<file path="config.mk">
export PLATFORM = asap7
export DESIGN_NAME = ex_mem_pipe
export DESIGN_NICKNAME = d
export VERILOG_FILES = /design/src/rtl/exe_mem_pkg.sv /design/src/rtl/ex_mem_pipe_flag_reg.sv /design/src/rtl/ex_mem_pipe.sv
export SDC_FILE = /design/constraint.sdc
export NUM_CORES = 1
export LEC_CHECK = 0
export BUFFER_PORTS_ARGS = -buffer_cell BUFx2_ASAP7_75t_R
export CORE_UTILIZATION = 35
export CORNER = BC
export CTS_CLUSTER_SIZE = 24
export DETAILED_ROUTE_END_ITERATION = 10
export MAX_ROUTING_LAYER = M5
export RECOVER_POWER = 100
export SETUP_SLACK_MARGIN = 10.0
export SLEW_MARGIN = 40
export SYNTH_ARGS = -nofsm -noshare
export SYNTH_HDL_FRONTEND = slang
export SYNTH_SLANG_ARGS = --single-unit
</file>
<file path="constraint.sdc">
# times in ps, capacitances in fF
create_clock -name clk -period 275 [get_ports clk]
set_clock_uncertainty 20 [all_clocks]
set_input_delay 82.5 -clock clk [delete_from_list [all_inputs] [get_ports clk]]
set_output_delay 82.5 -clock clk [all_outputs]
set_load 10 [all_outputs]
</file>
<file path="src/rtl/exe_mem_pkg.sv">
// Shared types for the Execute->Memory pipeline boundary: payload record
// carried by each buffer entry and the skid-buffer occupancy states.
package exe_mem_pkg;

  localparam int DEF_WIDTH    = 48;
  localparam int DEF_REG_BITS = 5;

  typedef struct packed {
    logic [DEF_WIDTH-1:0]    alu_out;
    logic [DEF_WIDTH-1:0]    store_data;
    logic [DEF_REG_BITS-1:0] rd;
    logic                    reg_write;
    logic                    mem_read;
    logic                    mem_write;
    logic [3:0]              nzvc;
    logic                    set_flags;
  } ex_mem_payload_t;

  typedef enum logic [1:0] {
    EMPTY = 2'd0,
    ONE   = 2'd1,
    FULL  = 2'd2
  } skid_state_t;

endpackage

</file>
<file path="src/rtl/ex_mem_pipe_flag_reg.sv">
// Architectural NZVC status register: 4-bit, write-enabled, cleared by a
// synchronous active-low reset.
module flag_reg (
  input  logic       clk,
  input  logic       rst_n,
  input  logic       we,
  input  logic [3:0] d,
  output logic [3:0] q
);

  always_ff @(posedge clk) begin
    if (!rst_n) begin
      q <= 4'b0000;
    end else if (we) begin
      q <= d;
    end
  end

endmodule

</file>
<file path="src/rtl/ex_mem_pipe.sv">
// Execute->Memory boundary: 2-entry skid buffer with a registered ex_ready,
// plus the NZVC status register committed as each instruction drains.
module ex_mem_pipe
  import exe_mem_pkg::*;
#(
  parameter int WIDTH    = DEF_WIDTH,
  parameter int REG_BITS = DEF_REG_BITS
) (
  input  logic                clk,
  input  logic                rst_n,
  input  logic                ex_valid,
  output logic                ex_ready,
  input  logic [WIDTH-1:0]    ex_alu_out,
  input  logic [3:0]          ex_nzvc,
  input  logic                ex_set_flags,
  input  logic [WIDTH-1:0]    ex_store_data,
  input  logic [REG_BITS-1:0] ex_rd,
  input  logic                ex_reg_write,
  input  logic                ex_mem_read,
  input  logic                ex_mem_write,
  input  logic                flush,
  output logic                mem_valid,
  input  logic                mem_ready,
  output logic [WIDTH-1:0]    mem_alu_out,
  output logic [WIDTH-1:0]    mem_store_data,
  output logic [REG_BITS-1:0] mem_rd,
  output logic                mem_reg_write,
  output logic                mem_mem_read,
  output logic                mem_mem_write,
  output logic [3:0]          flags_nzvc
);

  skid_state_t     state, state_nxt;
  ex_mem_payload_t in_p0;
  ex_mem_payload_t main_p1, skid_p1;
  logic            ex_ready_q;
  logic            accept, drain;
  logic            ld_main_ex, ld_main_skid, ld_skid;
  logic            flag_we;

  always_comb begin
    in_p0            = '0;
    in_p0.alu_out    = ex_alu_out;
    in_p0.store_data = ex_store_data;
    in_p0.rd         = ex_rd;
    in_p0.reg_write  = ex_reg_write;
    in_p0.mem_read   = ex_mem_read;
    in_p0.mem_write  = ex_mem_write;
    in_p0.nzvc       = ex_nzvc;
    in_p0.set_flags  = ex_set_flags;
  end

  assign ex_ready  = ex_ready_q;
  assign mem_valid = (state != EMPTY);
  assign accept    = ex_valid && ex_ready_q;
  assign drain     = mem_valid && mem_ready;

  // The flag commit ignores flush: a draining instruction has already left.
  assign flag_we   = drain && main_p1.set_flags;

  always_comb begin
    state_nxt    = state;
    ld_main_ex   = 1'b0;
    ld_main_skid = 1'b0;
    ld_skid      = 1'b0;
    unique case (state)
      EMPTY: begin
        if (accept) begin
          state_nxt  = ONE;
          ld_main_ex = 1'b1;
        end
      end
      ONE: begin
        if (accept && drain) begin
          ld_main_ex = 1'b1;
        end else if (accept) begin
          state_nxt = FULL;
          ld_skid   = 1'b1;
        end else if (drain) begin
          state_nxt = EMPTY;
        end
      end
      FULL: begin
        if (drain) begin
          state_nxt    = ONE;
          ld_main_skid = 1'b1;
        end
      end
      default: state_nxt = EMPTY;
    endcase
    if (flush) begin
      state_nxt    = EMPTY;
      ld_main_ex   = 1'b0;
      ld_main_skid = 1'b0;
      ld_skid      = 1'b0;
    end
  end

  always_ff @(posedge clk) begin
    if (!rst_n) begin
      state      <= EMPTY;
      ex_ready_q <= 1'b1;
    end else begin
      state      <= state_nxt;
      ex_ready_q <= (state_nxt != FULL);
    end
  end

  // Stage p1: buffer entries, written only when an instruction lands in them
  always_ff @(posedge clk) begin
    if (!rst_n) begin
      main_p1 <= '0;
      skid_p1 <= '0;
    end else begin
      if (ld_main_ex) begin
        main_p1 <= in_p0;
      end else if (ld_main_skid) begin
        main_p1 <= skid_p1;
      end
      if (ld_skid) begin
        skid_p1 <= in_p0;
      end
    end
  end

  assign mem_alu_out    = main_p1.alu_out;
  assign mem_store_data = main_p1.store_data;
  assign mem_rd         = main_p1.rd;
  assign mem_reg_write  = mem_valid && main_p1.reg_write;
  assign mem_mem_read   = mem_valid && main_p1.mem_read;
  assign mem_mem_write  = mem_valid && main_p1.mem_write;

  flag_reg u_flag_reg (
    .clk   (clk),
    .rst_n (rst_n),
    .we    (flag_we),
    .d     (main_p1.nzvc),
    .q     (flags_nzvc)
  );

endmodule

</file>
# Word-level counts from Yosys, hierarchy flattened
# Cells that the tools add are included.
# totals
regBits	225
output_inout_bits	110
# classes
n_eq_ne	3
n_mux	19
n_reduce_logical	10
# ops
operator	n
109-bit two-way mux	2
2-bit two-way mux	6
1-bit two-way mux	9
1-bit logical AND	7
2-bit case mux with 3 select lines	1
2-bit nonzero test	2
2-bit by 1-bit == test with 1-bit output (second input constant)	1
2-bit == test (second input constant)	1
2-bit logical NOT	1
2-bit != test (second input constant)	1
1-bit case mux with 2 select lines	1

# Logic depth before layout (Yosys ltp)
# Gate-level depths: netlist of run 1.
# depth
word_depth	8
depth_mapped	7
mapped_depth_nobuf	5

# By module
# Synthesis of run 1 repeated with hierarchy kept, for this count alone.
# unflattened
cells_unflattened	1227
hier_area_um2	152.711
# by_module_without_submodules
mod	n_inst	cells_per_inst	area_per_inst_um2
ex_mem_pipe	1	1206	150.116
flag_reg	1	21	2.595

# Worst setup path after synthesis of run 1
# OpenSTA, ideal clock, no wires.
# synth_timing
kind	input to register
startpoint	in mem_ready
endpoint	reg skid_p1[100] (netlist bit)
arrival_time_ps	210.0
required_time_ps	239.8
slack_ps	29.8
cell_stages	6
n_path_buf	2
path_cell_list	OR2x2 -> OR5x1 -> BUFx3 -> BUFx3 -> NAND2x1 -> OA211x2
# synth_via
elab_chain_cells	5
# synth_lines
element	line	text
from (decl)	ex_mem_pipe.sv:23	input logic mem_ready,
1-bit logical AND	ex_mem_pipe.sv:56	assign drain = mem_valid && mem_ready;
1-bit logical AND	ex_mem_pipe.sv:74	if (accept && drain) begin
1-bit two-way mux	ex_mem_pipe.sv:74	
1-bit two-way mux	ex_mem_pipe.sv:66	unique case (state)
1-bit two-way mux	ex_mem_pipe.sv:91	if (flush) begin
to (signal assigned)	ex_mem_pipe.sv:121	skid_p1 <= in_p0;
to (decl)	ex_mem_pipe.sv:35	ex_mem_payload_t main_p1, skid_p1;
# Every way passes these cells.
# A chain may end at the register's enable or synchronous reset.

# Final worst setup path of run 1
# layout_timing
startpoint	reg state[1]
endpoint	out mem_mem_read
# layout_via
elab_chain_cells	2
# layout_lines
element	line	text
from (decl)	ex_mem_pipe.sv:33	skid_state_t state, state_nxt;
from (signal assigned)	ex_mem_pipe.sv:104	state <= state_nxt;
2-bit nonzero test	ex_mem_pipe.sv:54	assign mem_valid = (state != EMPTY);
1-bit logical AND	ex_mem_pipe.sv:130	assign mem_mem_read = mem_valid && main_p1.mem_read;
to (decl)	ex_mem_pipe.sv:28	output logic mem_mem_read,
# Every way passes these cells.

==> results.md, run 1 <==
STA:
- For this run, the top clock speed supported by timing is approximately 3700 MHz.
- The clock period could shrink to around 270 ps.
- After layout, the worst path uses 99.3% of the clock period.
- Setup repair after global routing could not meet its margin everywhere.
- Setup violations remaining at the end of the flow were counted as 0.
- The slew at the pin with the worst max-slew slack is between 80 and 90 ps.
- In this run the tightest slew margin relative to its limit is 72.9%.
- The hold violation total from the final report is 0.
- The number of pins with negative max-slew slack in the final report is 0.

Layout:
- 0 antenna diodes ended up in the layout.
- The summed area of non-filler cells in the final layout is about 170 um2.
- The non-filler instance count after layout is 1504.
- The count of fill cells added during filler insertion is 2087.
- The net count of the finished layout is 1448.
- The share of cells above drive strength 1 is 42.2%.
- The growth of design area from synthesis to finish is 13.3%.

CTS:
- The number of buffers inserted during clock tree synthesis is 27.
- Clock-pin slew was measured on the worst setup and hold paths at 13 ps.
- The maximum count of clock buffers along a single path is 3.
- The hold buffer count at CTS is 0.
- The clock sink count is 225.
- The number of H-tree levels is 1.
- Clock tree synthesis selected as its root buffer the cell BUFx4_ASAP7_75t_R.
- TritonCTS built the clock tree.
- The clock reaches the later pin of the worst-skew pair after approximately 74 ps.

Setup path:
- Measured in cells, the most critical reg-to-reg path has a length of 7.
- Traced cell by cell, the critical path runs through AND2x4 -> NOR2x2 -> BUFx6f.
- The worst setup path is captured at a primary output.
- In this run the critical register-to-register path is captured at skid_p1[92]$_SDFFE_PN0P_.
- The class of the most critical setup path is reg2out.
- The worst register-to-register path begins at state[0]$_SDFF_PN0_.
- The biggest cell delay along the critical path is 43 ps.
- The slowest stage of the critical path belongs to the cell DFFHQNx2_ASAP7_75t_R.
- The data required time at the worst endpoint is 173 ps.
- In this run the register-to-register setup slack is 32 ps.
- The worst setup path is launched from a flip-flop.
- The launching element of the worst setup path is state[1]$_SDFF_PN0_.
- Of all nets on the critical path, the largest fanout is 4.
- The data arrival at the endpoint of the critical path is 171 ps.

GRT:
- The first global-routing pass estimated 5.22 mm of wire.
- For this run the aggregate overflow at the end of global routing stands at 0.
- Entering global routing, the biggest net connects 53 pins.
- The via count of the first global-routing pass is 9941.
- For this run, the total global-route usage over all layers was measured as about a tenth.

Synth:
- The post-synthesis cell type count is 22.
- The share of synthesized area in the top cell type comes to between 40% and 50%.
- Counting flops and latches in the post-synthesis netlist gives 225.
- Ranked by total cell area, the synthesized netlist is headed by DFFHQNx1_ASAP7_75t_R 43%, NAND2x1_ASAP7_75t_R 19%, OA211x2_ASAP7_75t_R 8.7%, AO32x1_ASAP7_75t_R 8.4%, BUFx2_ASAP7_75t_R 8.3%.
- The fraction of synthesis flops using an asynchronous set or reset pin is 0%.
- Synthesis produced a netlist whose cell count is 1220.
- The most frequently used flop master after synthesis is DFFHQNx1_ASAP7_75t_R.
- For this run, the number of Yosys warnings is 1.
- The synthesized netlist net count is between 1000 and 1500.
- Sequential cells were found to cover 43.1% of the synthesized design area.
- The average footprint of a synthesized cell is 0.125 um2.
- The cell taking the most area after synthesis is DFFHQNx1_ASAP7_75t_R.
- The cell area after synthesis is 152 um2.

Worst hold path:
- The launch instance of the worst min-delay path is ex_alu_out[36].
- The cell depth of the worst hold path is 2.
- The path class of the tightest hold or removal check is in2reg.
- The worst hold path terminates at skid_p1[97]$_SDFFE_PN0P_.

Status:
- The flow ran to the end, and the final reports show no timing, DRC or antenna violations.

Job:
- Max-cap violations in this run came to 0.

Floorplan:
- The floorplan step set the die width to 22.9 um.
- The die is 22.9 um tall.
- The region available for standard cell placement spans ~430 um2.
- The die footprint is 522 um2.
- The number of I/O pins is 224.
- The floorplan row count is between 70 and 80.
- The initial cell density of the core is 35.7%.

Drt:
- Before antenna repair, the detailed router went through 3 iterations.
- Dividing the detail-routed via count by the number of cells gives 7.01.
- The antenna violation net count after detailed routing is 0.
- The routed wirelength normalized by instance count is about 2.2 um.
- For this block, the initial DRC count from the detailed router was 210.
- The number of remaining DRC errors is 0.
- The routed via count is 10500.
- The final wirelength is 3.35 mm.

Placement:
- Once placement completed, the tool counted placed cells totaling 1455.
- Routability-driven placement finished with a final weighted congestion of 0.589.
- The total half-perimeter wirelength after legalization and detailed placement is between 2 and 2.5 mm.
- The placed instance area is 165 um2.
- During placement, the flow inserted port buffers numbering about 220.

Power:
- For this design the ratio of total power to cell area is 15900 nW/um2.
- The static power due to leakage is 0.119 uW.
- VDD sags by at most 4270 uV.
-- worst max path at each step --
| stage | to | slack, ps | cells past startpoint |
|---|---|---|---|
| after floorplan | skid_p1[100]$_SDFFE_PN0P_ | 30 | 6 |
| after global placement | skid_p1[41]$_SDFFE_PN0P_ | -7 | 7 |
| after detailed placement | skid_p1[37]$_SDFFE_PN0P_ | -6 | 7 |
| after CTS | mem_mem_write | -5 | 3 |
| after global routing | mem_mem_read | -10 | 3 |
| final | mem_mem_read | 2 | 3 |
-- through the flow --
stage | power [uW] | TNS, ps | setup WS [ps] | hold WS (ps) | util, %
6_report | 2750 | 0 | 1.96 | 9.58 | 40.4
5_1_grt | 2830 | -37.4 | -10.3 | 1.95 | 40.4
4_1_cts | 2770 | -17.0 | -5.08 | 2.45 | 40.4
3_5_place_dp | 1740 | -136 | -5.85 | 29.7 | 38.7
3_3_place_gp | 1740 | -141 | -7.04 | 29.4 | 38.7
2_1_floorplan | 1660 | 0 | 29.8 | 28.3 | -
-- state kept, by name, indices dropped and copies added, names as in the netlist --
| signal | cells |
|---|---|
| mem_rd | 5 |
| u_flag_reg.q | 4 |
| ex_ready | 1 |
| state | 2 |
| skid_p1 | 109 |
| main_p1 | 8 |
| mem_alu_out | 48 |
| mem_store_data | 48 |
-- synth_stat cells (4+ instances only) --
cell type,number
AO32x1_ASAP7_75t_R,109
NOR2x1_ASAP7_75t_R,4
NAND2x1_ASAP7_75t_R,331
BUFx3_ASAP7_75t_R,21
OA211x2_ASAP7_75t_R,114
AND2x2_ASAP7_75t_R,112
DFFHQNx1_ASAP7_75t_R,225
INVx1_ASAP7_75t_R,114
BUFx2_ASAP7_75t_R,173
-- critical path, delay by kind of cell (launching register included) --
kind	cells	cell delay [ps]
and+or+nand+nor	2	32
DFF	1	43
buffers and inverters	1	18
-- cells in the final DEF, fill, tap and decap left out, types with 3 or more instances in the layout --
master | synthesis | layout
BUFx12_ASAP7_75t_R | 0 | 3
INVx1_ASAP7_75t_R | 114 | 112
BUFx6f_ASAP7_75t_R | 2 | 35
NAND2x1_ASAP7_75t_R | 331 | 331
AND2x2_ASAP7_75t_R | 112 | 111
BUFx3_ASAP7_75t_R | 21 | 33
BUFx8_ASAP7_75t_R | 0 | 24
DFFHQNx1_ASAP7_75t_R | 225 | 224
NOR2x2_ASAP7_75t_R | 1 | 4
AO32x1_ASAP7_75t_R | 109 | 109
OA211x2_ASAP7_75t_R | 114 | 114
BUFx4f_ASAP7_75t_R | 2 | 8
BUFx4_ASAP7_75t_R | 0 | 3
BUFx2_ASAP7_75t_R | 173 | 222
-- cells by family (layout without fill, tap and decap cells) --
| logic type | Yosys count | in the layout | synth area share [%] |
|---|---|---|---|
| flip-flops | 225 | 225 | 43.1 |
| AND/OR/NAND/NOR | 457 | 457 | 26.5 |
| XOR/XNOR | 1 | 1 | 0.105 |
| AO/OA/AOI/OAI | 225 | 225 | 17.2 |
| buffers and inverters | 312 | 444 | 13.1 |
-- cell type report --
type | instances | area, um2 | share of cell area [%]
Multi-Input combinational cell | 683 | 67.0 | 38.8
Sequential cell | 225 | 65.6 | 38.0
Timing Repair Buffer | 283 | 23.7 | 13.7
Clock buffer | 45 | 6.60 | 3.83
Inverter | 114 | 5.02 | 2.91
Tap cell | 152 | 4.43 | 2.57
Clock inverter | 2 | 0.146 | 0.0845
-- routing by layer --
layer	share of wire, %	wire (um)	global-route usage (%)	vias up
M7	0	0	-	-
M6	0	0	-	0
M5	4.2	142	2.01	0
M4	7.3	245	2.18	154
M3	47	1560	14.8	588
M2	42	1400	17.9	5640
M1	-	-	-	4163
-- report_power, final --
group | internal (uW) | switching, uW
Sequential | 1290 | 31.3
Clock | 594 | 454
Combinational | 150 | 224
-- repair_timing --
action	in CTS	in global routing
setup endpoints to repair	5	8
setup buffers	2	0
resized for setup	17	7
pin swaps	1	0
(Power assumes the default switching activity.)
==> run 2, diff against run 1 <==
- REMOVE_ABC_BUFFERS: default -> 1
- clock period: 275 -> 225 ps (I/O delays scaled with it)
==> results.md, run 2 (synthesized netlist as in run 1, its figures left out) <==
Layout:
- The number of nets in the finished design is 1725 (+19%).
- skid_p1 holds more flip-flops than any other register.
- The number of flip-flops under the largest register name was 109 (unchanged).
- The growth of design area from synthesis to finish is 38.4%.
- The non-filler instance count after layout is 1783 (+19%).
- The count of inserted antenna diode cells is 0 (unchanged).
- Leaving out fill and tap cells, the most frequent cell in the layout is NAND2x1_ASAP7_75t_R.
- In the layout the commonest cells are 288 x NAND2x1_ASAP7_75t_R, 234 x BUFx2_ASAP7_75t_R, 225 x DFFHQNx1_ASAP7_75t_R, 161 x BUFx6f_ASAP7_75t_R, 145 x BUFx3_ASAP7_75t_R.
- The share of cells above drive strength 1 came to 54.8% (+13 points).

Drt:
- The number of remaining DRC errors is 0 (unchanged).
- The via count normalized by instance count is 6.69 (-4.6%).
- The antenna violation net count after detailed routing is 0 (unchanged).
- The final wirelength is 3.72 mm (+11%).
- The routed wirelength normalized by instance count is 2.09 um (-6.2%).
- The detailed router's first-iteration violation count came to 202 (-3.8%).
- The number of detailed-routing iterations run before antenna repair is 4 (+1).
- The routed via count is 11900 (+13%).

CTS:
- The maximum count of clock buffers along a single path was 3 (unchanged).
- The clock-pin slew reported for the worst setup and hold paths after clock tree synthesis is 13 ps (about the same).
- The number of H-tree levels is 1 (unchanged).
- The clock sink count is 225 (unchanged).
- The clock latency at the later pin of the worst-skew pair was 73 ps (about the same).
- The TritonCTS clock tree is done.
- The number of buffers inserted during clock tree synthesis is 27 (unchanged).
- The CTS root buffer is BUFx4_ASAP7_75t_R.

Worst hold path:
- In this run the worst hold path is classified as in2reg.

Setup path:
- The nature of the critical path startpoint is a flip-flop.
- STA classifies the critical path endpoint as a primary output.
- The peak fanout along the critical path is 4 (unchanged).
- The flop-to-flop setup slack is -5 ps (-37 ps).
- The data required time at the worst endpoint was 138 ps (-35 ps).
- The class of the most critical setup path is reg2out.
- The data arrival at the endpoint of the critical path was 174 ps (+3 ps).

Job:
- The number of max-capacitance violations reported was 0 (unchanged).

Power:
- The static power due to leakage is 0.173 uW (+46%).
- The worst-case vdd ir drop came to 6410 uV (+50%).
- The total power per unit cell area is 16900 nW/um2 (+6.2%).

STA:
- The worst hold margin is 6.20 ps (-3.38 ps).
- Derived from the worst setup path, the maximum achievable clock frequency is around 3800 MHz.
- Setup repair after global routing could not meet its margin everywhere.
- The number of pins with negative max-slew slack in the final report is 0 (unchanged).
- The total setup violations reported at the end of the flow was 125 (+125).
- In the finished design, the share of the clock period the worst path needs comes to 116%.
- The setup slack of the critical path after layout is -36.3 ps (-38.2 ps).
- The relative max-transition margin came to 84.0% (+11 points).
- The hold violation total from the final report is 0 (unchanged).
- The minimum clock period after layout is 261 ps.
- The slew at the pin with the worst max-slew slack was 51.3 ps (-35.5 ps).

Placement:
- The total half-perimeter wirelength after legalization and detailed placement is 2.34 mm (+2.0%).
- The number of placed cells counting well taps came to 1467 (+0.82%).
- The final weighted congestion in routability-driven placement came to 0.572 (-3.0%).
- The number of input and output port buffers inserted is 223 (unchanged).

GRT:
- The wire length of the first global-routing pass is 5.66 mm (+8.4%).
- The via count of the first global-routing pass is 11300 (+13%).
- The maximum number of pins on one net before global-route repair was 33 (-38%).
- The residual overflow from global routing is 0 (unchanged).
- The total routing resource utilization after global routing is 10.4% (+0.61 points).

Floorplan:
- The initial cell density of the core is 35.7% (unchanged).
- The number of I/O pins is 224 (unchanged).
- The die footprint is 522 um2 (unchanged).
- The height of the die is 22.9 um (unchanged).
- The die span in x is 22.9 um (unchanged).
- The floorplan row count is 76 (unchanged).
- The area of the core region came to 427 um2 (unchanged).

Status:
- The checks that failed: setup timing.
- The run finished, with violations left.
## run 2: changes by cell type in the layout (fill, tap and decap cells not counted), moves of 4 or more
| cell | delta |
|---|---|
| NAND2x2_ASAP7_75t_R | +43 |
| BUFx2_ASAP7_75t_R | +12 |
| INVx2_ASAP7_75t_R | +4 |
| BUFx4_ASAP7_75t_R | +4 |
| INVx1_ASAP7_75t_R | -4 |
| BUFx6f_ASAP7_75t_R | +126 |
| BUFx3_ASAP7_75t_R | +112 |
| NAND2x1_ASAP7_75t_R | -43 |
| BUFx12f_ASAP7_75t_R | +24 |
## run 2: layout make-up
| class | count | area (um2) |
|---|---|---|
| inverter | 114 | 5.07 |
| multi-input combinational | 683 | 69.3 |
| clock inverter | 1 | 0.0729 |
| fill | 2009 | 216 |
| clock buffer | 48 | 6.87 |
| sequential | 225 | 65.6 |
| tap | 152 | 4.43 |
| timing repair buffer | 560 | 59.4 |
## run 2: critical path, stage by stage (launching register included)
cell and delay [ps]:
DFFHQNx1_ASAP7_75t_R 39, BUFx3_ASAP7_75t_R 16, AND2x4_ASAP7_75t_R 17, NOR2x1_ASAP7_75t_R 10, BUFx6f_ASAP7_75t_R 18
## run 2: metal layers
layer  up-vias  global-route usage (%)  share of wire (%)  wire [um]
M1        4719                       -                  -          -
M2        6367                    19.6                 42       1580
M3         684                    15.6                 46       1710
M4         156                    2.12                8.1        301
M5           0                    1.80                3.5        131
M6           0                       -                  0          0
M7           -                       -                  0          0
## run 2: final timing paths
check / from / endpoint / cells after the start
worst min register to register: skid_p1[72]$_SDFFE_PN0P_ / mem_alu_out[11]$_SDFFE_PN0P_ / 2
worst max register to register: state[0]$_SDFF_PN0_ / mem_alu_out[17]$_SDFFE_PN0P_ / 10
worst max-delay path: state[0]$_SDFF_PN0_ / mem_mem_read / 4
worst min-delay path: ex_store_data[10] / skid_p1[23]$_SDFFE_PN0P_ / 3
## run 2: power by group
| part | total [uW] | internal, uW | leakage, uW | switching, uW |
|---|---|---|---|---|
| Sequential | 1620 | 1580 | 0.0369 | 34.5 |
| Clock | 1300 | 746 | 0.00575 | 554 |
| Combinational | 651 | 330 | 0.131 | 320 |
## run 2: what timing repair did
| item | CTS | global route |
|---|---|---|
| pin swaps | 1 | 11 |
| setup buffers | 93 | 46 |
| hold buffers | 110 | 2 |
| hold endpoints to repair | 217 | 2 |
| gates resized for setup | 337 | 116 |
| cloned | 0 | 18 |
| endpoints found under the setup margin | 110 | 251 |
## run 2: stage by stage
| step | setup slack (ps) | util [%] | power, uW | area [um2] | setup TNS (ps) |
|---|---|---|---|---|---|
| detailed placement | -34.3 | 39.1 | 2130 | 167 | -5372 |
| floorplan | -477 | - | 1990 | 137 | -80071 |
| CTS | -40.0 | 46.5 | 3560 | 198 | -1039 |
| finish | -36.3 | 49.4 | 3570 | 211 | -559 |
| global placement | -34.4 | 39.1 | 2130 | 167 | -5408 |
| global route | -46.8 | 49.4 | 3660 | 211 | -1984 |
